$ cat config.mk
export PLATFORM = ihp-sg13g2
export DESIGN_NAME = serial_alu32
export DESIGN_NICKNAME = d
export VERILOG_FILES = /design/src/rtl/serial_alu32.sv
export SDC_FILE = /design/constraint.sdc
export NUM_CORES = 1
export LEC_CHECK = 0
export BUFFER_PORTS_ARGS = -buffer_cell sg13g2_buf_4
export CORE_ASPECT_RATIO = 1.2
export CORE_MARGIN = 20
export CORE_UTILIZATION = 56
export DETAILED_ROUTE_END_ITERATION = 16
export PLACE_DENSITY = 0.8
export SLEW_MARGIN = 20
export SYNTH_ARGS = -nofsm -noshare
export SYNTH_HDL_FRONTEND = slang
export SYNTH_SLANG_ARGS = --single-unit
$ cat constraint.sdc
create_clock -name clk -period 4.9 [get_ports clk]
set_clock_uncertainty 0.1 [all_clocks]
set_input_delay 0.98 -clock clk [delete_from_list [all_inputs] [get_ports clk]]
set_output_delay 0.98 -clock clk [all_outputs]
set_load 0.1 [all_outputs]
$ cat src/rtl/serial_alu32.sv
// serial_alu32: bit-serial 32-bit ALU sequencer.
// Walks one 1-bit ALU slice from bit 0 to bit 31, one bit per clock, chaining a carry register.
// It derives carry-out, overflow and the SLT set bit at the MSB.
// It then presents a registered 32-bit result with a one-cycle done pulse.
module serial_alu32 (
    input  logic        clk,
    input  logic        reset,
    input  logic        start,
    input  logic [31:0] a,
    input  logic [31:0] b,
    input  logic [2:0]  op,
    output logic        busy,
    output logic        done,
    output logic [31:0] result,
    output logic        c_out,
    output logic        overflow,
    output logic        set,
    output logic        zero
);

    localparam int unsigned W  = 32;
    localparam int unsigned CW = 5;

    localparam logic [2:0] OP_AND = 3'b000;
    localparam logic [2:0] OP_OR  = 3'b001;
    localparam logic [2:0] OP_ADD = 3'b010;
    localparam logic [2:0] OP_SUB = 3'b110;
    localparam logic [2:0] OP_SLT = 3'b111;

    typedef enum logic [1:0] {
        IDLE   = 2'd0,
        RUN    = 2'd1,
        SLTFIX = 2'd2,
        FINISH = 2'd3
    } state_t;

    state_t         state;
    logic [W-1:0]   a_sh;
    logic [W-1:0]   b_sh;
    logic [W-1:0]   acc;
    logic [2:0]     op_q;
    logic [CW-1:0]  cnt;
    logic           carry;

    logic           binv;
    logic           arith;
    logic           valid_op;
    logic           a_bit;
    logic           b_eff;
    logic           sum_bit;
    logic           carry_nxt;
    logic           bit_res;
    logic [W-1:0]   acc_nxt;
    logic           c_nxt;
    logic           ov_nxt;
    logic           set_nxt;

    // 1-bit ALU slice and MSB flag derivation for the current bit position
    always_comb begin
        binv      = (op_q == OP_SUB) || (op_q == OP_SLT);
        arith     = (op_q == OP_ADD) || binv;
        valid_op  = arith || (op_q == OP_AND) || (op_q == OP_OR);
        a_bit     = a_sh[0];
        b_eff     = b_sh[0] ^ binv;
        sum_bit   = a_bit ^ b_eff ^ carry;
        carry_nxt = (a_bit & b_eff) | (a_bit & carry) | (b_eff & carry);
        bit_res   = 1'b0;
        case (op_q)
            OP_AND:                 bit_res = a_bit & b_eff;
            OP_OR:                  bit_res = a_bit | b_eff;
            OP_ADD, OP_SUB, OP_SLT: bit_res = sum_bit;
            default:                bit_res = 1'b0;
        endcase
        acc_nxt = {bit_res, acc[W-1:1]};
        // Flags only meaningful at bit 31 and only for arithmetic ops
        c_nxt   = arith & carry_nxt;
        ov_nxt  = arith & (carry ^ carry_nxt);
        set_nxt = arith & (sum_bit ^ carry ^ carry_nxt);
    end

    // Sequencer FSM with registered datapath and outputs
    always_ff @(posedge clk or posedge reset) begin
        if (reset) begin
            state    <= IDLE;
            a_sh     <= '0;
            b_sh     <= '0;
            acc      <= '0;
            op_q     <= '0;
            cnt      <= '0;
            carry    <= 1'b0;
            busy     <= 1'b0;
            done     <= 1'b0;
            result   <= '0;
            c_out    <= 1'b0;
            overflow <= 1'b0;
            set      <= 1'b0;
            zero     <= 1'b0;
        end else begin
            case (state)
                IDLE: begin
                    done <= 1'b0;
                    if (start) begin
                        a_sh  <= a;
                        b_sh  <= b;
                        op_q  <= op;
                        acc   <= '0;
                        cnt   <= '0;
                        carry <= (op == OP_SUB) || (op == OP_SLT);
                        busy  <= 1'b1;
                        state <= RUN;
                    end
                end
                RUN: begin
                    a_sh  <= a_sh >> 1;
                    b_sh  <= b_sh >> 1;
                    acc   <= acc_nxt;
                    carry <= carry_nxt;
                    cnt   <= cnt + CW'(1);
                    if (cnt == CW'(W - 1)) begin
                        c_out    <= c_nxt;
                        overflow <= ov_nxt;
                        set      <= set_nxt;
                        if (op_q == OP_SLT) begin
                            state <= SLTFIX;
                        end else begin
                            result <= acc_nxt;
                            zero   <= valid_op && (acc_nxt == '0);
                            done   <= 1'b1;
                            state  <= FINISH;
                        end
                    end
                end
                SLTFIX: begin
                    result <= {{(W - 1){1'b0}}, set};
                    zero   <= ~set;
                    done   <= 1'b1;
                    state  <= FINISH;
                end
                FINISH: begin
                    done  <= 1'b0;
                    busy  <= 1'b0;
                    state <= IDLE;
                end
                default: state <= IDLE;
            endcase
        end
    end

endmodule

**Yosys cells after proc, flatten, opt, wreduce, memory -nomap -nowiden**

Cells that the tools add are included.

- Add/subtract/negate cells: 1
- Reduce and logical (&&, ||, !) cells: 21
- Eq/ne operators: 13
- Bitwise logic cells: 16
- Muxes and demuxes: 26

Operators with widths:

| operator | number |
|---|---|
| $pmux W32 S2 | 4 |
| $mux W32 | 5 |
| $logic_not A32 Y1 | 1 |
| $eq A3 B3 Y1 const B | 4 |
| $reduce_and A2 Y1 | 6 |
| $pmux W5 S2 | 1 |
| $pmux W2 S4 | 1 |
| $mux W1 | 7 |
| $and A1 B1 Y1 | 6 |
| $ne A2 B2 Y1 const B | 3 |
| $pmux W1 S2 | 3 |
| $pmux W1 S3 | 2 |
| $reduce_bool A2 Y1 | 3 |
| $xor A1 B1 Y1 | 6 |
| $add A5 B1 Y5 const B | 1 |
| $eq A5 B5 Y1 const B | 1 |
| $logic_or A1 B1 Y1 | 5 |
| $mux W5 | 1 |
| $eq A2 B2 Y1 const B | 2 |
| $mux W2 | 2 |
| $eq A3 B1 Y1 const B | 1 |
| $eq A3 B2 Y1 const B | 1 |
| $logic_not A3 Y1 | 1 |
| $or A1 B1 Y1 | 3 |
| 7 further kinds | 7 |

- Register bits after elaboration: 145
- Input port bits: 70
- Logic and storage cells: 91

**Logic depth before layout (Yosys ltp)**

Gate-level depths: netlist of run 1.

- Word-level depth: 11
- Depth in mapped cells: 8
- Gate-level depth less buffers: 5

**Worst setup path after synthesis of run 1**

Ideal clock, no wire load.

- Kind: in2reg
- Start point: input start
- End point: register b_sh[1]
- Arrival time: 1700 ps
- Data required time: 4678 ps
- Library setup time: 122 ps
- Setup slack: 2978 ps
- Cell stages on the path: 6
- Buffers on the path: 3
- Path through: inv_1 a21oi_1 buf_2 buf_2 buf_1 mux2_1

- Word-level cells in the longest chain between the ends: 2

RTL lines:

| element | RTL line | RTL |
|---|---|---|
| start, declared | 8 | `input logic start,` |
| $ne A2 B2 Y1 (no line) | -- |  |
| $reduce_and A2 Y1 (no line) | -- |  |
| end signal, assigned | 115 | `b_sh <= b_sh >> 1;` |
| end, declared | 39 | `logic [W-1:0] b_sh;` |

Every way passes these cells.
A chain may end at the register's enable or synchronous reset.

**Final worst setup path of run 1**

- Start point: input start
- End point: register b_sh[25]

Same word-level chain as after synthesis.

==> results of run 1 <==
## cell usage in the layout (no fill, tap or decap), drive strengths merged, types with 8 or more instances in the layout
cell / instances
nor4: 8
nand2: 15
nor2: 13
buf: 217
dfrbpq: 144
inv: 90
a22oi: 66
mux2: 124
o21ai: 17
a21oi: 8
## flip-flops by register name, indices dropped and copies added (netlist names), 2 cells and up
register and count:
op_q 3, result 32, acc 31, a_sh 32, b_sh 32, state 2, cnt 5
## through the flow
stage / setup WS (ns) / instances / area (sq um) / utilization (%)
floorplan: 1.16 / 545 / 11700 / -
global placement: 2.41 / 675 / 13400 / 65.6
detailed placement: 2.36 / 675 / 13400 / 65.6
CTS: 2.74 / 740 / 15000 / 73.4
global route: 2.65 / 740 / 15000 / 73.4
finish: 2.72 / 740 / 15000 / 73.4
## worst max path at each step
| stage | end | cells past startpoint | from |
|---|---|---|---|
| 5_1_grt | b_sh[26] | 7 | start |
| 6_report | b_sh[25] | 7 | start |
| 3_5_place_dp | b_sh[26] | 7 | start |
| 2_1_floorplan | a_sh[0] | 1 | reset |
| 4_1_cts | b_sh[26] | 7 | start |
| 3_3_place_gp | b_sh[26] | 7 | start |
## where the power goes
part / internal [mW] / switching [mW] / total [mW]
Sequential: 2.09 / 0.159 / 2.24
Combinational: 0.467 / 0.429 / 0.896
Clock: 0.976 / 0.412 / 1.39
Total: 3.53 / 1.00 / 4.53
## per-layer routing
metal	GRT usage [%]	routed length, um
Metal2	21.4	11300
Metal4	0.331	550
Metal3	12.6	8720
Metal5	0	0
## cell families after synthesis
logic type / count (synthesis) / share of synthesized area, %
AO/OA/AOI/OAI: 95 / 8.53
flip-flops: 144 / 60.3
multiplexers: 124 / 19.2
XOR/XNOR: 6 / 0.745
AND/OR/NAND/NOR: 64 / 4.98
buffers and inverters: 112 / 6.15
## critical path, stage by stage
cell	delay [ns]
buf_4	0.07
inv_1	0.05
a21oi_1	0.31
buf_1	0.24
buf_1	0.22
buf_1	0.24
mux2_1	0.21
## final cells by class
class	instances	share of cell area, %
multi-input cells	289	26.2
clock inverters	16	0.582
repair buffers	168	13.3
flip-flops and latches	144	47.1
inverters	74	2.69
clock buffers	49	10.1
==> results.sh, run 1 <==
export IMPL_status="complete, but fails checks"
export IMPL_violations="max-fanout violations"
export IMPL_grt_max_degree=17
export IMPL_timing_rr_start="state[1]"
export IMPL_cap_viol_max_count=0
export IMPL_hold_viol_final=0
export IMPL_synth_area_leaders="dfrbpq_1 (60%), mux2_1 (19%), a22oi_1 (6.1%)"
export IMPL_multiInputGateArea_sq_um=3920
export IMPL_r2r_setup_slack_ns=2.95
export IMPL_synth_seq_area_share_pct=60.3
export IMPL_clk_pin_slew_worst_paths_ns=0.02
export IMPL_syn_area_sq_um=11700
export IMPL_clock_sinks=144
export IMPL_required_ns=5.05
export IMPL_die_w_um=172
export IMPL_wl_per_cell_um=27.8
export IMPL_synth_top_area_share_pct=60.3
export IMPL_grt_pass1_wl_um=32400
export IMPL_synth_area_leader_cell="dfrbpq_1"
export IMPL_finalMaxSlewViolations=0
export IMPL_cts_buffer_depth=3
export IMPL_grt_antenna_before_repair=0
export IMPL_cts_buffers=49
export IMPL_slew_limit_headroom_pct=80.4
export IMPL_synth_cells=545
export IMPL_via_count=4543
export IMPL_grt_ovfl_total=0
export IMPL_synth_avg_cell_area_sq_um=21.5
export IMPL_crit_path_end_kind="flop"
export IMPL_cts_root_buf="buf_8"
export IMPL_reg2reg_depth=8
export IMPL_synth_common_cells="dfrbpq_1 (144), mux2_1 (124), inv_1 (74)"
export IMPL_ant_nets=0
export IMPL_synth_seq_cells=144
export IMPL_drive_gt1_share_pct=21.2
export IMPL_rows=41
export IMPL_worst_slew_pin_slew_ns=0.491
export IMPL_synthFlopType="dfrbpq_1"
export IMPL_fill_cells=825
export IMPL_nets=796
export IMPL_regArea_sq_um=7050
export IMPL_hold_class="flop to flop"
export IMPL_drv_fanout=1
export IMPL_min_path_cells=2
export IMPL_wl_um=20600
export IMPL_rsz0062_at_grt="no"
export IMPL_crit_type="input port to flop"
export IMPL_ioPinCount=108
export IMPL_die_h_um=198
export IMPL_arrival_ns=2.32
export IMPL_io_buffers=107
export IMPL_ys_warn_count=1
export IMPL_syn_nets=615
export IMPL_leakage_nw=475
export IMPL_die_area_sq_um=34100
export IMPL_period_minus_slack_ns=2.18
export IMPL_max_freq_ghz=0.459
export IMPL_initial_utilization_pct=57.4
export IMPL_hp_start="result[20]"
export IMPL_postCtsSetupBuffers=0
export IMPL_dr_pass1_iters=4
export IMPL_gp_congestion=0.542
export IMPL_crit_fanout=8
export IMPL_synth_cell_types=27
export IMPL_power_total_mw=4.53
export IMPL_report_final_setup_viol=0
export IMPL_n_tap_cell=0
export IMPL_fin_tns_setup_ns=0
export IMPL_grt_pass1_vias=4847
export IMPL_clk_latency_ns=0.37
export IMPL_yosysMostFrequentCell="dfrbpq_1"
export IMPL_whs_endpoint="result[20]"
export IMPL_drt_iter0_markers=259
export IMPL_crit_path_start_kind="input port"
export IMPL_core_sq_um=20400
export IMPL_drc=0
export IMPL_area_growth_pct=28.0
export IMPL_cts_tree="done"
export IMPL_diodes=0
export IMPL_hpwl_um=15600
export IMPL_power_density_nw_per_um2=303
export IMPL_cts_max_level=5
export IMPL_viasPerCell=6.14
export IMPL_timing_hold_ws_ns=0.201
export IMPL_cts_resized=0
export IMPL_max_vdd_ir_drop_mv=2.64
export IMPL_timing_rr_end="a_sh[0]"
export IMPL_hold_buffers=0
export IMPL_post_route_period_util_pct=44.5
export IMPL_grtUsageTotal_pct=8.36
Power figures use the tool's default switching activity.
==> inputs of run 2 (changes only) <==
clock period = 2.2 ns   (was 4.9 ns; I/O delays follow)
==> run 2 against run 1 <==
Against the previous run: the run still ends with max-fanout violations unresolved; non-clock buffer count increased by 10; critical path depth did not move; combinational power increased by 120%; cell area increased by 0.62%; flip-flop and latch count is the same; power increased by 120%; critical endpoint is now result[6]; largest power group unchanged.
==> results.sh, run 2 (same netlist as run 1, synthesis figures left out) <==
export IMPL_ioPinCount=108
export IMPL_power_density_nw_per_um2=670
export IMPL_grt_pass1_wl_um=32300
export IMPL_cp_startpoint="cnt[0]"
export IMPL_multiInputGateArea_sq_um=3920
export IMPL_fin_tns_setup_ns=0
export IMPL_clk_pin_slew_worst_paths_ns=0.03
export IMPL_cap_viol_max_count=0
export IMPL_postCtsSetupBuffers=0
export IMPL_dr_pass1_iters=4
export IMPL_crit_type="flop to flop"
export IMPL_required_ns=2.35
export IMPL_drt_iter0_markers=217
export IMPL_initial_utilization_pct=57.4
export IMPL_area_growth_pct=28.8
export IMPL_grtUsageTotal_pct=8.35
export IMPL_grt_pass1_vias=4845
export IMPL_clk_latency_ns=0.37
export IMPL_io_buffers=107
export IMPL_drv_fanout=1
export IMPL_via_count=4599
export IMPL_timing_hold_ws_ns=0.145
export IMPL_crit_path_end_kind="flop"
export IMPL_report_final_setup_viol=0
export IMPL_rsz0062_at_grt="no"
export IMPL_status="complete, but fails checks"
export IMPL_max_vdd_ir_drop_mv=9.82
export IMPL_ant_nets=0
export IMPL_hold_buffers=0
export IMPL_grt_antenna_before_repair=0
export IMPL_wl_um=20600
export IMPL_grt_ovfl_total=0
export IMPL_reg2reg_depth=7
export IMPL_post_route_period_util_pct=78.4
export IMPL_hpwl_um=15300
export IMPL_hold_class="input port to flop"
export IMPL_timing_rr_start="cnt[0]"
export IMPL_period_minus_slack_ns=1.73
export IMPL_wl_per_cell_um=27.5
export IMPL_core_sq_um=20400
export IMPL_max_freq_ghz=0.579
export IMPL_cts_root_buf="buf_8"
export IMPL_nets=806
export IMPL_top_regs="a_sh (32), b_sh (32), result (32)"
export IMPL_timing_rr_end="result[6]"
export IMPL_n_tap_cell=0
export IMPL_drc=0
export IMPL_wl_metal2_um=11200
export IMPL_finalMaxSlewViolations=0
export IMPL_hold_viol_final=0
export IMPL_wl_metal3_um=8860
export IMPL_rows=41
export IMPL_setup_worst_path_end="result[6]"
export IMPL_place_ws_ns=0.479
export IMPL_die_w_um=172
export IMPL_cts_buffer_depth=3
export IMPL_leakage_nw=475
export IMPL_drive_gt1_share_pct=21.3
export IMPL_die_area_sq_um=34100
export IMPL_cts_tree="done"
export IMPL_mostFrequentLayoutCell="dfrbpq_1"
export IMPL_violations="max-fanout violations"
export IMPL_r2r_setup_slack_ns=0.47
export IMPL_cts_resized=0
export IMPL_crit_fanout=8
export IMPL_setup_slack_ns=0.474
export IMPL_crit_path_start_kind="flop"
export IMPL_worst_slew_pin_slew_ns=0.380
export IMPL_grt_max_degree=17
export IMPL_gp_congestion=0.538
export IMPL_arrival_ns=1.88
export IMPL_regArea_sq_um=7050
export IMPL_cts_buffers=49
export IMPL_die_h_um=198
export IMPL_diodes=0
export IMPL_slew_limit_headroom_pct=84.8
export IMPL_layout_common_cells="dfrbpq_1 (144), mux2_1 (124), buf_4 (107)"
export IMPL_clock_sinks=144
export IMPL_viasPerCell=6.13
export IMPL_fill_cells=788
export IMPL_cts_max_level=5
export IMPL_wl_metal4_um=543
run 2: changes by cell type in the layout (fill, tap and decap cells not counted):
cell   delta
buf_1     +8
buf_2     +1
buf_8     +1
inv_1     -1
inv_2     +1
run 2: metal layers:
metal	part of all wire (%)	vias to the layer above	global-route usage (%)
Metal1	-	2418	-
Metal2	54	2084	21.5
Metal3	43	95	12.7
Metal4	2.6	2	0.0795
Metal5	0.0097	-	0
run 2: layout make-up:
class / instances / area share, %
sequential: 144 / 46.9
multi-input combinational: 289 / 26.0
timing repair buffer: 178 / 13.9
clock buffer: 49 / 9.99
inverter: 74 / 2.69
clock inverter: 16 / 0.578
run 2: critical path: stages, from the launching register on:
cell and delay (ns):
dfrbpq_1 0.24, nand4_1 0.16, nor4_2 0.34, buf_1 0.23, buf_1 0.20, buf_1 0.20
a22oi_1 0.11, inv_1 0.04
run 2: through the flow:
| stage | power, mW | util [%] | cells | instance area, sq um |
|---|---|---|---|---|
| floorplan | 6.52 | - | 545 | 11700 |
| global placement | 6.95 | 66.1 | 685 | 13500 |
| CTS | 10.1 | 73.9 | 750 | 15100 |
| global route | 10.5 | 73.9 | 750 | 15100 |
| finish | 10.1 | 73.9 | 750 | 15100 |
| detailed placement | 7.03 | 66.1 | 685 | 13500 |
run 2: worst min path at each step:
stage | startpoint | slack [ns] | cells after the start | end
final | a[31] | 0.15 | 3 | a_sh[31]
after global routing | a[31] | 0.1 | 3 | a_sh[31]
after CTS | b[31] | 0.13 | 3 | b_sh[31]
after detailed placement | result[31] | 0.19 | 2 | result[31]
after global placement | overflow | 0.18 | 2 | overflow
after floorplan | acc[31] | 0.18 | 2 | acc[31]
run 2: report_power, final:
group	internal, mW	switching (mW)	total [mW]
Combinational	1.05	0.957	2.01
Sequential	4.65	0.356	5.00
Clock	2.17	0.909	3.08
Total	7.87	2.22	10.1
==> inputs of run 3 (changes only) <==
ABC_AREA = 1   (was not set)
CORE_UTILIZATION = 51   (was 56)
PLACE_DENSITY = 0.77   (was 0.8)
clock period = 1.4 ns   (was 2.2 ns; I/O delays follow)
==> run 3 against run 2 <==
Against the previous run: the flow still finishes with violations (max-fanout violations); clock power up 59%; wire length increased by 15%; fmax up 27%; combinational power grew to 3.0 times the previous value.
==> results.sh, run 3 <==
export IMPL_status="complete, but fails checks"
export IMPL_violations="max-fanout violations"
export IMPL_timing_rr_end="b_sh[19]"
export IMPL_crit_fanout=8
export IMPL_timing_hold_ws_ns=0.0421
export IMPL_synth_area_leader_cell="dfrbpq_1"
export IMPL_synth_common_cells="dfrbpq_1 (144), o21ai_1 (136), nor2_1 (83)"
export IMPL_required_ns=1.55
export IMPL_seqPwrFrac_pct=44.8
export IMPL_nets=1027
export IMPL_hold_viol_final=0
export IMPL_die_h_um=207
export IMPL_dr_pass1_iters=4
export IMPL_io_buffers=107
export IMPL_fin_tns_setup_ns=0
export IMPL_wl_per_cell_um=24.4
export IMPL_crit_path_end_kind="flop"
export IMPL_cts_max_level=5
export IMPL_clk_pin_slew_worst_paths_ns=0.03
export IMPL_synthFlopType="dfrbpq_1"
export IMPL_ys_warn_count=1
export IMPL_cap_viol_max_count=0
export IMPL_clk_latency_ns=0.37
export IMPL_grt_pass1_vias=5742
export IMPL_final_cell_area_sq_um=16000
export IMPL_place_area_sq_um=14000
export IMPL_top_regs="a_sh (32), b_sh (32), result (32)"
export IMPL_worst_slew_pin_slew_ns=0.259
export IMPL_drv_fanout=1
export IMPL_cp_top_family="buffers and inverters"
export IMPL_viasPerCell=5.79
export IMPL_r2r_setup_slack_ns=0.04
export IMPL_ioPinCount=108
export IMPL_path_cells="inv_1 > nor2_1 > buf_1 > buf_8 > buf_1 > buf_1 > nand2b_1 > o21ai_1 > a21oi_1"
export IMPL_grt_ovfl_total=0
export IMPL_hold_class="input port to flop"
export IMPL_rows=43
export IMPL_sw_frac_of_total_pct=30.6
export IMPL_grtUsageTotal_pct=8.55
export IMPL_clock_sinks=144
export IMPL_synth_seq_area_share_pct=59.2
export IMPL_syn_area_sq_um=11900
export IMPL_gp_congestion=0.555
export IMPL_pwr_share_comb_pct=30.5
export IMPL_cts_buffer_depth=3
export IMPL_ant_nets=0
export IMPL_power_density_nw_per_um2=1240
export IMPL_internal_power_mw=13.7
export IMPL_crit_slowest_cell="dfrbpq_1"
export IMPL_wl_um=23700
export IMPL_grt_antenna_before_repair=0
export IMPL_postCtsSetupBuffers=0
export IMPL_grt_max_degree=17
export IMPL_drc=0
export IMPL_hpwl_um=17300
export IMPL_cts_root_buf="buf_8"
export IMPL_diodes=0
export IMPL_p_clk_share_pct=24.8
export IMPL_crit_path_start_kind="flop"
export IMPL_path_buf_inv=5
export IMPL_die_w_um=180
export IMPL_synth_cells=713
export IMPL_cts_buffers=49
export IMPL_synth_area_leaders="dfrbpq_1 (59%), o21ai_1 (10%), a21oi_1 (5.3%)"
export IMPL_synth_avg_cell_area_sq_um=16.7
export IMPL_slowest_delay_ns=0.22
export IMPL_crit_top_cell="buf_1"
export IMPL_die_area_sq_um=37200
export IMPL_drt_iter0_markers=234
export IMPL_synth_seq_cells=144
export IMPL_cp_startpoint="state[0]"
export IMPL_drive_gt1_share_pct=23.3
export IMPL_yosysMostFrequentCell="dfrbpq_1"
export IMPL_power_total_mw=19.8
export IMPL_max_freq_ghz=0.738
export IMPL_post_route_period_util_pct=96.8
export IMPL_layout_common_cells="dfrbpq_1 (144), o21ai_1 (136), buf_4 (113)"
export IMPL_grt_pass1_wl_um=36700
export IMPL_max_vdd_ir_drop_mv=30.9
export IMPL_n_tap_cell=0
export IMPL_setup_worst_path_end="b_sh[19]"
export IMPL_path_depth=9
export IMPL_core_sq_um=22600
export IMPL_slew_limit_headroom_pct=89.7
export IMPL_synth_cell_types=22
export IMPL_synth_top_area_share_pct=59.2
export IMPL_cts_tree="done"
export IMPL_area_growth_pct=34.0
export IMPL_arrival_ns=1.51
export IMPL_initial_utilization_pct=52.7
export IMPL_reg2reg_depth=9
export IMPL_finalMaxSlewViolations=0
export IMPL_timing_rr_start="state[0]"
export IMPL_syn_nets=783
export IMPL_period_minus_slack_ns=1.36
export IMPL_crit_type="flop to flop"
export IMPL_report_final_setup_viol=0
export IMPL_leakage_nw=572
export IMPL_power_switching_mw=6.04
export IMPL_mostFrequentLayoutCell="dfrbpq_1"
export IMPL_via_count=5618
==> run 3: cell count changes after synthesis, moves of 57 or more <==
cell      delta
nand2b_1    +57
nor2_1      +70
a22oi_1     -64
o21ai_1    +119
mux2_1     -122
a21oi_1     +61
==> run 3: layout make-up <==
type,instances,area (sq um)
flip-flops and latches,144,7050
fillers,970,6660
multi-input cells,469,4100
repair buffers,239,2910
clock buffers,49,1500
inverters,54,308
clock inverters,16,87.1
==> run 3: layer usage <==
layer / track usage, % / share of wire, % / vias to the layer above / wire length [um]
Metal1: - / - / 2952 / -
Metal2: 22.4 / 57 / 2577 / 13600
Metal3: 12.8 / 41 / 87 / 9680
Metal4: 0 / 1.8 / 2 / 425
Metal5: 0 / 0.030 / - / 7
==> run 3: worst min-delay path by stage <==
stage / endpoint / cells past startpoint / from / slack (ns)
after CTS: b_sh[19] / 3 / b[19] / 0.02
after global placement: acc[25] / 2 / acc[26] / 0.18
final: b_sh[0] / 3 / b[0] / 0.04
after detailed placement: result[12] / 2 / result[12] / 0.18
after floorplan: acc[10] / 2 / acc[11] / 0.17
after global routing: b_sh[7] / 3 / b[7] / -0.007
==> run 3: tightest hold or removal path: cells and delay by family <==
kind                   cells  cell delay (ns)
buffers and inverters      1             0.06
AOI/OAI and AO/OA          2             0.14
==> run 3: stage by stage <==
stage / setup slack [ns] / cells / utilization (%)
5_1_grt: -0.000524 / 971 / 70.6
2_1_floorplan: 0.185 / 713 / -
6_report: 0.0450 / 971 / 70.6
4_1_cts: 0.0161 / 955 / 69.3
3_5_place_dp: 0.00558 / 885 / 61.9
3_3_place_gp: 0.0873 / 885 / 61.9
==> run 3: cells by family after synthesis <==
logic type	count (synthesis)	share of synthesized area, %
simple gates	257	18.0
mux	2	0.305
compound gates	210	16.1
flops	144	59.2
buf+inv	100	6.37
==> run 3: timing repair <==
| item | CTS | global route |
|---|---|---|
| hold buffers | 5 | 16 |
| endpoints found under the hold margin | 5 | 16 |
| endpoints found under the setup margin | 0 | 34 |
| resized for setup | 0 | 9 |
==> run 3: power by group through the flow <==
stage | Clock (mW) | Sequential (mW) | Combinational [mW]
after global placement | 0 | 8.82 | 5.69
after CTS | 4.91 | 8.86 | 5.95
final | 4.90 | 8.84 | 6.02
after floorplan | 0 | 10.3 | 2.70
after detailed placement | 0 | 8.87 | 5.90
after global routing | 5.13 | 8.98 | 6.53
